**src/rtl/uart_rx_oversampled.sv**
```systemverilog
// UART 8N1-style receiver driven by a 16x oversampling tick.
// Samples each bit at mid-point, LSB first, flags a low stop bit.
module uart_rx_oversampled #(
    parameter int DBIT    = 8,
    parameter int SB_TICK = 16
) (
    input  logic            clk,
    input  logic            reset,
    input  logic            rx,
    input  logic            s_tick,
    output logic [DBIT-1:0] dout,
    output logic            rx_done_tick,
    output logic            frame_err
);

    localparam int SW = (SB_TICK > 16) ? $clog2(SB_TICK) : 4;
    localparam int NW = (DBIT > 1) ? $clog2(DBIT) : 1;

    typedef enum logic [1:0] {
        IDLE,
        START,
        DATA,
        STOP
    } state_t;

    state_t          state_q;
    state_t          state_d;
    logic [SW-1:0]   s_q;
    logic [SW-1:0]   s_d;
    logic [NW-1:0]   n_q;
    logic [NW-1:0]   n_d;
    logic [DBIT-1:0] sh_q;
    logic [DBIT-1:0] sh_d;
    logic [DBIT-1:0] dout_d;
    logic            ferr_d;
    logic            done_d;
    logic            rx_meta;
    logic            rx_s;

    // Idle-high line, so both sync stages reset to 1.
    always_ff @(posedge clk) begin
        if (reset) begin
            rx_meta <= 1'b1;
            rx_s    <= 1'b1;
        end else begin
            rx_meta <= rx;
            rx_s    <= rx_meta;
        end
    end

    always_ff @(posedge clk) begin
        if (reset) begin
            state_q      <= IDLE;
            s_q          <= '0;
            n_q          <= '0;
            sh_q         <= '0;
            dout         <= '0;
            frame_err    <= 1'b0;
            rx_done_tick <= 1'b0;
        end else begin
            state_q      <= state_d;
            s_q          <= s_d;
            n_q          <= n_d;
            sh_q         <= sh_d;
            dout         <= dout_d;
            frame_err    <= ferr_d;
            rx_done_tick <= done_d;
        end
    end

    always_comb begin
        state_d = state_q;
        s_d     = s_q;
        n_d     = n_q;
        sh_d    = sh_q;
        dout_d  = dout;
        ferr_d  = frame_err;
        done_d  = 1'b0;
        unique case (state_q)
            IDLE: begin
                if (!rx_s) begin
                    state_d = START;
                    s_d     = '0;
                end
            end
            START: begin
                if (s_tick) begin
                    if (s_q == SW'(7)) begin
                        if (!rx_s) begin
                            state_d = DATA;
                            s_d     = '0;
                            n_d     = '0;
                        end else begin
                            state_d = IDLE;
                        end
                    end else begin
                        s_d = s_q + 1'b1;
                    end
                end
            end
            DATA: begin
                if (s_tick) begin
                    if (s_q == SW'(15)) begin
                        s_d  = '0;
                        sh_d = {rx_s, sh_q[DBIT-1:1]};
                        if (n_q == NW'(DBIT - 1)) begin
                            state_d = STOP;
                        end else begin
                            n_d = n_q + 1'b1;
                        end
                    end else begin
                        s_d = s_q + 1'b1;
                    end
                end
            end
            STOP: begin
                if (s_tick) begin
                    if (s_q == SW'(SB_TICK - 1)) begin
                        dout_d  = sh_q;
                        ferr_d  = ~rx_s;
                        done_d  = 1'b1;
                        state_d = IDLE;
                    end else begin
                        s_d = s_q + 1'b1;
                    end
                end
            end
            default: state_d = IDLE;
        endcase
    end

endmodule

```
**config.mk**
```make
export PLATFORM = ihp-sg13g2
export DESIGN_NAME = uart_rx_oversampled
export DESIGN_NICKNAME = d
export VERILOG_FILES = /design/src/rtl/uart_rx_oversampled.sv
export SDC_FILE = /design/constraint.sdc
export NUM_CORES = 1
export LEC_CHECK = 0
export ABC_AREA = 1
export ABC_CLOCK_PERIOD_IN_PS = 1050
export BUFFER_PORTS_ARGS = -buffer_cell sg13g2_buf_2
export CAP_MARGIN = 5
export CORE_MARGIN = 17
export CORE_UTILIZATION = 55
export CTS_BUF_LIST = sg13g2_buf_8
export DETAILED_ROUTE_END_ITERATION = 7
export PLACE_DENSITY_LB_ADDON = 0.2
export SETUP_SLACK_MARGIN = 0.5
export SYNTH_ARGS = -nofsm -noshare
export SYNTH_HDL_FRONTEND = slang
export SYNTH_SLANG_ARGS = --single-unit
```
**constraint.sdc**
```tcl
create_clock -name clk -period 1.05 [get_ports clk]
set_input_delay 0.2625 -clock clk [delete_from_list [all_inputs] [get_ports clk]]
set_output_delay 0.2625 -clock clk [all_outputs]
set_load 0.03 [all_outputs]
```
======== After elaboration in Yosys (flattened, before gate mapping) ========
Cells that the tools add are included.
storage, ports and cells
  bits in registers ....................... 29
  bits in latches ......................... 0
  memory bits (writable) .................. 0
  memory bits (read-only) ................. 0
  input port bits ......................... 4
  output and inout port bits .............. 10
  logic and storage cells ................. 65
  memories kept ........................... 0
operators by class
  add/subtract/negate cells ............... 2
  multiply operators ...................... 0
  divide/modulo/power cells ............... 0
  order comparisons ....................... 0
  eq/ne operators ......................... 17
  shifts and indexed selects .............. 0
  muxes and demuxes ....................... 26
  bitwise operators ....................... 3
  reduce and logical (&&, ||, !) cells .... 8
operators by type and width
  operator                                       count
  2-to-1 mux 4 bit                               7
  != test 2 bit, second input constant           11
  2-to-1 mux 2 bit                               9
  2-to-1 mux 3 bit                               6
  one-hot mux 4 bit (4 select lines)             1
  one-hot mux 2 bit (4 select lines)             1
  AND reduction 8 bit                            1
  AND reduction 7 bit                            1
  one-hot mux 3 bit (2 select lines)             1
  AND reduction 3 bit                            2
  adder 4 x 1 -> 4 bit, second input constant    1
  == test 2 bit, second input constant           2
  == test 4 x 3 -> 1 bit, second input constant  1
  == test 4 bit, second input constant           1
  AND reduction 4 bit                            1
  adder 3 x 1 -> 3 bit, second input constant    1
  == test 3 bit, second input constant           1
  inverter 1 bit                                 3
  OR reduction 3 bit                             1
  == test 2 x 1 -> 1 bit, second input constant  1
  logical NOT 2 bit                              1
  nonzero test 2 bit                             1
  2-to-1 mux 1 bit                               1

======== Depth between registers and ports, before layout ========
Gate-level depths: netlist (run 1).
  depth in word-level cells ............... 5
  depth in mapped cells ................... 10
  mapped depth without buffers ............ 10

======== Worst setup path before layout (run 1) ========
OpenSTA, ideal clock, no wires.
  kind .................................... register to register
  start point ............................. reg s_q[0]
  end point ............................... reg sh_q[5]
  setup time .............................. 0.122 ns
  data arrival time ....................... 0.786 ns
  setup slack ............................. 0.142 ns
  cell stages (with the launch flop) ...... 8
  period minus slack after synthesis ...... 0.908 ns
  cell sequence ........................... dfrbpq_1 > nand3_1 > nor2b_2 > nand3_1 > buf_4 > buf_16 > o21ai_1 > a21oi_1
on the way
  cells in the longest elaborated chain, start to end .. 2
ends and longest elaborated chain
  element                               RTL line  text
  start: declaration                    28        logic [SW-1:0] s_q;
  start signal: assignment              54        s_q <= '0;
  start signal: assignment              62        s_q <= s_d;
  == test 4 bit                         103       if (s_q == SW'(15)) begin
  AND reduction 3 bit (no source line)  -
  end signal: assignment                56        sh_q <= '0;
  end signal: assignment                64        sh_q <= sh_d;
  end: declaration                      32        logic [DBIT-1:0] sh_q;
Every way passes these cells.
A chain may end at the register's enable or synchronous reset.

======== Final worst setup path (run 1) ========
  start point ............................. reg s_q[0]
  end point ............................... reg s_q[0]
on the way
  cells in the longest elaborated chain, start to end .. 4
ends and longest elaborated chain
  element                                             RTL line      text
  adder 4 x 1 -> 4 bit, or another cell as far along  97, 112, 124
  2-to-1 mux 4 bit (on tied branches)                 118, 103, 88
  2-to-1 mux 4 bit (on tied branches)                 117, 102, 87
  one-hot mux 4 bit (4 select lines)                  79            unique case (state_q)
Parallel ways exist; a longest one is shown, timed or not. The select of a mux whose other input is x is not followed.

==> results.json, run 1 <==
{
  "p_leak_nw": 72.9,
  "drive_gt1_share_pct": 34.3,
  "layout.cells.most_common_list": "buf_1, inv_1, tiehi, buf_8, o21ai_1",
  "violations": "negative setup slack",
  "cts_tree": "done",
  "cts-hold-fix-buffers": 0,
  "cts.path.max_buffers": 2,
  "vdd.ir_drop.worst_uv": 9750,
  "crit_arrival_ps": 1140,
  "min_period_over_period_pct": 107,
  "finalSetupTns_ps": -443,
  "ioPinCount": 14,
  "wl_per_cell_um": 25.1,
  "drv_fanout": 0,
  "r2r-start": "s_q[0]$_SDFFE_PP0P_",
  "cts_root_buffer": "buf_8",
  "grt_max_degree": 9,
  "final_core_util_pct": 88.6,
  "cts_buffers": 9,
  "post-route-min-period_ps": 1120,
  "critical_path_class": "reg -> reg",
  "totalWireLength_um": 6880,
  "firstDrtPassIters": 4,
  "finalWorstSetupSlack_ps": -73.6,
  "instances_no_fill": 274,
  "syn_to_final_growth_pct": 47.5,
  "synth-seq-area-share_pct": 53.3,
  "diodes": 0,
  "placed_cells": 220,
  "htree_levels": 3,
  "dp_slack_ps": 46.9,
  "syn_area_um2": 2670,
  "synth-seq-cells": 29,
  "slowest_stage": "dfrbpq_2",
  "ant_nets": 0,
  "fmax_ghz": 0.890,
  "avgSynthCellArea_um2": 15.2,
  "drt_iter0_markers": 104,
  "clk_latency_ps": 170,
  "antenna_found_initial": 0,
  "crit_top_cell": "nand2_2",
  "end_kind": "flop",
  "die_area_um2": 10700,
  "path_buf_inv": 2,
  "crit_fanout": 5,
  "path_clk_slew_ps": 30,
  "relSlewSlack_pct": 91.3,
  "hold_violations": 0,
  "status": "complete, but fails checks",
  "first_global_vias": 1398,
  "grt_overflow": 0,
  "cp.required_ps": 1070,
  "initial_core_util_pct": 60.0,
  "final_common_cell": "buf_1",
  "cap_violations": 0,
  "drc": 0,
  "die_y_um": 104,
  "tapCellCount": 0,
  "ys_warn_count": 1,
  "slew_viol_final": 0,
  "grt_pass1_wl_um": 8830,
  "worstMarginPinSlew_ps": 218,
  "grt_util_all_layers_pct": 7.56,
  "num_rows": 17,
  "setup_violations": 15,
  "p_per_area_nw_per_um2": 828,
  "synth.distinct_cells": 21,
  "min_from": "rx",
  "rsz0062_at_grt": "yes",
  "core_area_um2": 4440,
  "finalNetCount": 273,
  "startpoint_type": "flop",
  "crit_path_start": "s_q[0]$_SDFFE_PP0P_",
  "synthCells": 175,
  "synth-main-ff-cell": "dfrbpq_1",
  "vias": 1620,
  "die_w_um": 104,
  "clock_skew_ps": 5.11,
  "place_congestion": 0.449,
  "io_buffers": 13,
  "crit_chain": "nand3_1 -> nor2b_2 -> buf_1 -> nand2_2 -> nand2_2 -> inv_2 -> nand2_2 -> nand2_1 -> a21oi_1",
  "dp_hpwl_um": 3080,
  "cts_num_sinks": 29,
  "critPathMaxStageDelay_ps": 210,
  "cp_top_family": "simple AND/OR/NAND/NOR gates",
  "hold_class": "in -> reg",
  "via_per_inst": 5.91
}
==> per-layer routing <==
metal,vias up,wire (um),GRT usage [%]
Metal2,742,3340,20.8
Metal4,4,827,0.499
Metal3,120,2710,10.4
Metal1,754,-,-
Metal5,-,5,0
==> power breakdown <==
part	internal (W)	total (W)	switching [W]
Sequential	0.00157	0.00162	0.0000443
Clock	0.000649	0.00103	0.000377
Combinational	0.000208	0.000615	0.000407
==> kinds of logic after synthesis <==
family / count (synthesis) / share of synthesized area, %
buffers and inverters: 33 / 9.46
flip-flops: 29 / 53.3
XOR/XNOR: 1 / 0.544
AND/OR/NAND/NOR: 63 / 20.0
other: 1 / 0.272
AO/OA/AOI/OAI: 48 / 16.5
==> per-stage QoR <==
| step | hold WS [ps] | power (W) | instance area (um^2) |
|---|---|---|---|
| floorplan | 252 | 0.00198 | 3060 |
| global placement | 257 | 0.00204 | 3070 |
| detailed placement | 263 | 0.00205 | 3070 |
| CTS | 255 | 0.00310 | 3700 |
| global route | 262 | 0.00337 | 3930 |
| finish | 259 | 0.00326 | 3930 |
==> flip-flops by register name, summed over array words and instances, names as in the netlist <==
name	count
dout	8
frame_err	1
n_q	3
rx_done_tick	1
rx_meta	1
rx_s	1
s_q	4
sh_q	8
state_q	2
==> cells in the mapped netlist, types with 2 or more instances <==
library cell	instances	area, um^2
nand3_1	6	54.4
nand2b_1	2	18.1
nor2b_1	2	18.1
nor2b_2	2	25.4
nand2_2	3	32.7
buf_4	3	43.5
a21oi_1	27	245
nand2_1	30	218
inv_1	26	142
nor2_1	6	43.5
nor3_1	5	45.4
nor2_2	5	54.4
o21ai_1	20	181
buf_1	3	21.8
dfrbpq_1	29	1420
==> final timing paths <==
check / cells past startpoint / to / slack (ps)
setup / recovery: 9 / s_q[0]$_SDFFE_PP0P_ / -70
hold / removal: 2 / rx_meta$_SDFF_PP1_ / 260
setup reg to reg: 9 / s_q[0]$_SDFFE_PP0P_ / -70
hold reg to reg: 1 / rx_s$_SDFF_PP1_ / 270
==> what timing repair did <==
item	4_1_cts	5_1_grt
setup buffers	21	17
resized for setup	40	18
setup endpoints to repair	37	38
pin swaps	14	11
==> layout make-up <==
type | instances | area [um^2]
clock buffer | 9 | 212
clock inverter | 7 | 38.1
fill | 125 | 508
inverter | 26 | 156
multi-input combinational | 112 | 1130
sequential | 29 | 1450
tie | 29 | 210
timing repair buffer | 62 | 737
(Power assumes the default switching activity.)
==> inputs of run 2 (changes only) <==
CORE_UTILIZATION = 28   (was 55)
CTS_BUF_LIST = unset   (was sg13g2_buf_8)
==> run 2 against run 1 <==
Against the previous run:
- largest power group unchanged
- via count shrank 18%
- global-route usage shrank 3.6 points
- maximum frequency grew 14%
- routed wire length shrank 34%
- non-clock buffer count shrank 14
- clock skew shrank 1.5 ps
- cell area shrank 5.5%
- first-iteration DRC count shrank 45%
- the run now ends clean
- total power shrank 12%
- utilization shrank 48 points
- hold slack lost 61 ps
- critical path depth shrank 1
==> results.json, run 2 (same netlist as run 1, synthesis figures left out) <==
{
  "initial_core_util_pct": 29.1,
  "finalNetCount": 259,
  "instances_no_fill": 260,
  "cp.required_ps": 1150,
  "status": "complete, no violations",
  "grt_util_all_layers_pct": 3.98,
  "htree_levels": 3,
  "crit_top_cell": "nor2_2",
  "drive_gt1_share_pct": 34.6,
  "relSlewSlack_pct": 94.4,
  "dr.max_layer_used": "Metal5",
  "slowest_stage": "dfrbpq_2",
  "critPathMaxStageDelay_ps": 190,
  "end_kind": "flop",
  "vias": 1323,
  "p_switching_w": 0.000672,
  "critical_path_class": "reg -> reg",
  "drt_iter0_markers": 57,
  "p_sw_share_pct": 23.4,
  "crit_chain": "nand3_1 -> buf_1 -> nor2_2 -> nor2b_2 -> nor2_2 -> nand2b_2 -> xnor2_1 -> nor2_1",
  "setup_violations": 0,
  "place_congestion": 0.445,
  "crit_arrival_ps": 1090,
  "startpoint_type": "flop",
  "wl_per_cell_um": 17.6,
  "syn_to_final_growth_pct": 39.3,
  "slew_viol_final": 0,
  "clkPwrFrac_pct": 22.9,
  "final_core_util_pct": 40.6,
  "fill_cells": 600,
  "cts_num_sinks": 29,
  "die_w_um": 132,
  "antenna_found_initial": 0,
  "diodes": 0,
  "grt_overflow": 0,
  "multiInputGateArea_um2": 1120,
  "hold_class": "in -> reg",
  "vdd.ir_drop.worst_uv": 7100,
  "p_int_w": 0.00220,
  "drc": 0,
  "clk_latency_ps": 220,
  "r2r_slack_ps": 60,
  "cts_buffers": 9,
  "wl_metal2_um": 2540,
  "cts_root_buffer": "buf_4",
  "cts.path.max_buffers": 2,
  "placed_cells": 217,
  "die_area_um2": 17300,
  "p_leak_nw": 358,
  "final_common_cell": "tiehi",
  "io_buffers": 13,
  "firstDrtPassIters": 4,
  "via_per_inst": 5.09,
  "min_period_over_period_pct": 94.0,
  "first_global_vias": 1368,
  "combPwrFrac_pct": 21.0,
  "wl_metal4_um": 66,
  "crit_fanout": 4,
  "worstMarginPinSlew_ps": 141,
  "ioPinCount": 14,
  "clock_skew_ps": 3.60,
  "whs_ps": 198,
  "cp_top_family": "simple AND/OR/NAND/NOR gates",
  "dp_hpwl_um": 3090,
  "cap_violations": 0,
  "cts_tree": "done",
  "die_y_um": 132,
  "rsz0062_at_grt": "yes",
  "core_area_um2": 9160,
  "grt_pass1_wl_um": 7620,
  "fmax_ghz": 1.01,
  "drv_fanout": 0,
  "wl_metal3_um": 1950,
  "path_buf_inv": 1,
  "num_rows": 25,
  "top_regs": "dout x8, sh_q x8, s_q x4",
  "ant_nets": 0,
  "regArea_um2": 1440,
  "p_per_area_nw_per_um2": 772,
  "path_clk_slew_ps": 40,
  "hold_violations": 0,
  "dpl-instance-area_um2": 3040,
  "grt_max_degree": 9,
  "cts-hold-fix-buffers": 0,
  "totalWireLength_um": 4570,
  "post-route-min-period_ps": 987,
  "fin_area_um2": 3720,
  "tapCellCount": 0,
  "layout.cells.most_common_list": "tiehi, buf_1, inv_1, nand2_1, o21ai_1",
  "seqPwrFrac_pct": 56.0
}
-- run 2: cell count changes in the layout (fill, tap and decap cells not counted), sizes merged --
cell  delta
buf     -10
inv      -4
-- run 2: final cells by class --
class                           instances  area share [%]
Sequential cell                        29            38.9
Multi-Input combinational cell        112            30.2
Timing Repair Buffer                   48            16.3
Tie cell                               29            5.66
Clock buffer                           13            4.30
Inverter                               26            4.30
Clock inverter                          3           0.439
-- run 2: final timing paths --
kind,start,end,depth (start not counted)
worst max-delay path,s_q[0]$_SDFFE_PP0P_,state_q[0]$_SDFFE_PP0P_,8
worst min-delay path,rx,rx_meta$_SDFF_PP1_,2
worst max register to register,s_q[0]$_SDFFE_PP0P_,state_q[0]$_SDFFE_PP0P_,8
worst min register to register,rx_meta$_SDFF_PP1_,rx_s$_SDFF_PP1_,1
-- run 2: metrics by stage --
stage | TNS, ps | worst slack [ps] | power, W
final | 0 | 63.1 | 0.00287
after global routing | -213 | -56.2 | 0.00302
after floorplan | 0 | 151 | 0.00198
after detailed placement | 0 | 10.5 | 0.00206
after global placement | 0 | 23.2 | 0.00206
after CTS | 0 | 40.3 | 0.00286
-- run 2: power groups by stage --
stage / Clock (W) / Combinational, W / Sequential [W]
floorplan: 0 / 0.000363 / 0.00162
global placement: 0 / 0.000430 / 0.00163
detailed placement: 0 / 0.000425 / 0.00163
CTS: 0.000688 / 0.000564 / 0.00161
global route: 0.000740 / 0.000671 / 0.00161
finish: 0.000658 / 0.000604 / 0.00161
-- run 2: layer usage --
layer   track usage [%]  vias up
Metal5                0        -
Metal4                0        2
Metal3             5.93       12
Metal2             10.6      586
Metal1                -      723
-- run 2: what timing repair did --
item | in CTS | in global routing
gates resized for setup | 40 | 13
setup buffers | 22 | 5
pin swaps | 11 | 11
setup endpoints to repair | 37 | 37
==> inputs of run 3 (changes only) <==
==> constraint.sdc (replaced) <==
create_clock -name clk -period 1.05 [get_ports clk]
set_input_delay 0.2625 -clock clk [delete_from_list [all_inputs] [get_ports clk]]
set_output_delay 0.2625 -clock clk [all_outputs]
set_load 0.05 [all_outputs]
==> run 3 against run 2 <==
Against the previous run:
- first-iteration DRC count is 28% higher
- final cell count stayed put
- combinational power is 5.0% lower
- total power is 1.5% lower
- clock power is 2% lower
- cell area is 0.20% higher
- utilization is 0.079 points higher
- non-clock buffer count is 1 higher
- sequential cell count stayed put
- critical path depth is 2 lower
- global-route usage is 0.13 points lower
- sequential power hardly changed
- highest routed layer is now Metal4
==> results.json, run 3 (same netlist as run 1, synthesis figures left out) <==
{
  "io_buffers": 13,
  "cts.path.max_buffers": 2,
  "cap_violations": 0,
  "holdPathStages": 2,
  "p_leak_nw": 363,
  "wl_metal3_um": 1870,
  "clk_latency_ps": 220,
  "die_w_um": 132,
  "grt_overflow": 0,
  "fmax_ghz": 1.04,
  "cts-hold-fix-buffers": 0,
  "cts_num_sinks": 29,
  "drc": 0,
  "fill_cells": 578,
  "drt_iter0_markers": 73,
  "antenna_found_initial": 0,
  "crit_arrival_ps": 1070,
  "p_int_w": 0.00216,
  "p_sw_share_pct": 23.7,
  "grt_util_all_layers_pct": 3.84,
  "cts_buffers": 9,
  "firstDrtPassIters": 4,
  "rsz0062_at_grt": "yes",
  "die_area_um2": 17300,
  "core_area_um2": 9160,
  "syn_to_final_growth_pct": 39.6,
  "via_per_inst": 4.72,
  "clock_skew_ps": 3.82,
  "wl_metal4_um": 46,
  "cts_root_buffer": "buf_4",
  "p_switching_w": 0.000671,
  "diodes": 0,
  "top_regs": "dout x8, sh_q x8, s_q x4",
  "path_clk_slew_ps": 40,
  "htree_levels": 3,
  "r2r-start": "s_q[0]$_SDFFE_PP0P_",
  "vdd.ir_drop.worst_uv": 4330,
  "drive_gt1_share_pct": 38.1,
  "initial_core_util_pct": 29.1,
  "dp_hpwl_um": 2980,
  "min_period_over_period_pct": 91.9,
  "worstMarginPinSlew_ps": 162,
  "final_common_cell": "tiehi",
  "final_core_util_pct": 40.6,
  "slew_viol_final": 0,
  "end_kind": "flop",
  "ant_nets": 0,
  "relSlewSlack_pct": 93.5,
  "power_w": 0.00283,
  "clkPwrFrac_pct": 22.8,
  "p_per_area_nw_per_um2": 759,
  "startpoint_type": "flop",
  "fin_area_um2": 3720,
  "drv_fanout": 0,
  "finalNetCount": 260,
  "wl_per_cell_um": 16.5,
  "cp.required_ps": 1150,
  "critical_path_class": "reg -> reg",
  "wl_metal2_um": 2370,
  "first_global_vias": 1284,
  "vias": 1226,
  "hold_end": "rx_meta$_SDFF_PP1_",
  "setup_violations": 0,
  "reg2regPathDepth": 6,
  "seqPwrFrac_pct": 56.9,
  "grt_max_degree": 9,
  "reg2reg_to": "dout[2]$_SDFFE_PP0P_",
  "crit_fanout": 7,
  "ioPinCount": 14,
  "hold_class": "in -> reg",
  "place_congestion": 0.452,
  "r2r_slack_ps": 90,
  "tapCellCount": 0,
  "dpl-instance-area_um2": 3080,
  "layout.cells.most_common_list": "tiehi, buf_1, inv_1, nand2_2, o21ai_1",
  "die_y_um": 132,
  "totalWireLength_um": 4290,
  "hold_violations": 0,
  "num_rows": 25,
  "combPwrFrac_pct": 20.3,
  "min_from": "rx",
  "status": "complete, no violations",
  "cts_tree": "done",
  "post-route-min-period_ps": 965,
  "grt_pass1_wl_um": 7160
}
## run 3: cell types whose count changed in the layout (fill, tap and decap cells not counted), moves of 2 or more
| cell | previous run | this run |
|---|---|---|
| nand2_1 | 20 | 12 |
| nand2_2 | 13 | 21 |
| buf_2 | 8 | 11 |
| dfrbpq_1 | 16 | 13 |
| dfrbpq_2 | 13 | 16 |
| a21oi_1 | 15 | 13 |
| a21oi_2 | 12 | 14 |
| buf_4 | 13 | 11 |
| inv_2 | 3 | 1 |
## run 3: final cells by class
class,instances,area (um^2),area share [%]
sequential,29,1450,38.9
tie,29,210,5.65
multi-input combinational,112,1150,30.8
clock inverter,3,16.3,0.439
timing repair buffer,49,586,15.7
inverter,26,161,4.34
clock buffer,12,152,4.09
## run 3: routing by layer
layer,track usage (%),vias to the layer above,part of all wire [%]
Metal2,9.72,496,55
Metal5,0,-,0
Metal4,0,0,1.1
Metal1,-,722,-
Metal3,6.10,8,44
## run 3: worst max path at each step
stage                        startpoint              endpoint  slack (ps)  cells past startpoint
global placement    s_q[2]$_SDFFE_PP0P_  sh_q[6]$_SDFFE_PP0P_          40                      6
finish              s_q[0]$_SDFFE_PP0P_  dout[2]$_SDFFE_PP0P_          90                      6
CTS                 s_q[1]$_SDFFE_PP0P_  dout[2]$_SDFFE_PP0P_          70                      6
global route        s_q[1]$_SDFFE_PP0P_  sh_q[6]$_SDFFE_PP0P_         -30                      6
detailed placement  s_q[2]$_SDFFE_PP0P_  sh_q[6]$_SDFFE_PP0P_          40                      6
floorplan           s_q[0]$_SDFFE_PP0P_  sh_q[5]$_SDFFE_PP0P_         150                      7
## run 3: power by group through the flow
stage	combinational (W)	clock [W]	sequential [W]
floorplan	0.000363	0	0.00162
global placement	0.000422	0	0.00164
detailed placement	0.000424	0	0.00164
CTS	0.000514	0.000671	0.00161
global route	0.000643	0.000727	0.00161
finish	0.000574	0.000644	0.00161
## run 3: timing repair
item                       CTS  global route
pin swaps                   12            12
gates resized for setup     31            27
setup endpoints to repair   37            37
setup buffers               18             6
## run 3: metrics by stage
stage               cells  TNS [ps]  setup WS, ps  hold slack (ps)
CTS                   254         0          68.4              189
global placement      221         0          38.4              257
detailed placement    221         0          43.1              256
floorplan             203         0           151              252
global route          260      -124         -33.3              174
finish                260         0          85.1              199
## run 3: critical path, cell delays in order (launching register included)
cell	delay, ps
dfrbpq_2	200
nand3_1	140
nor2b_2	90
nand3_1	110
buf_4	130
o21ai_1	120
a21oi_2	50
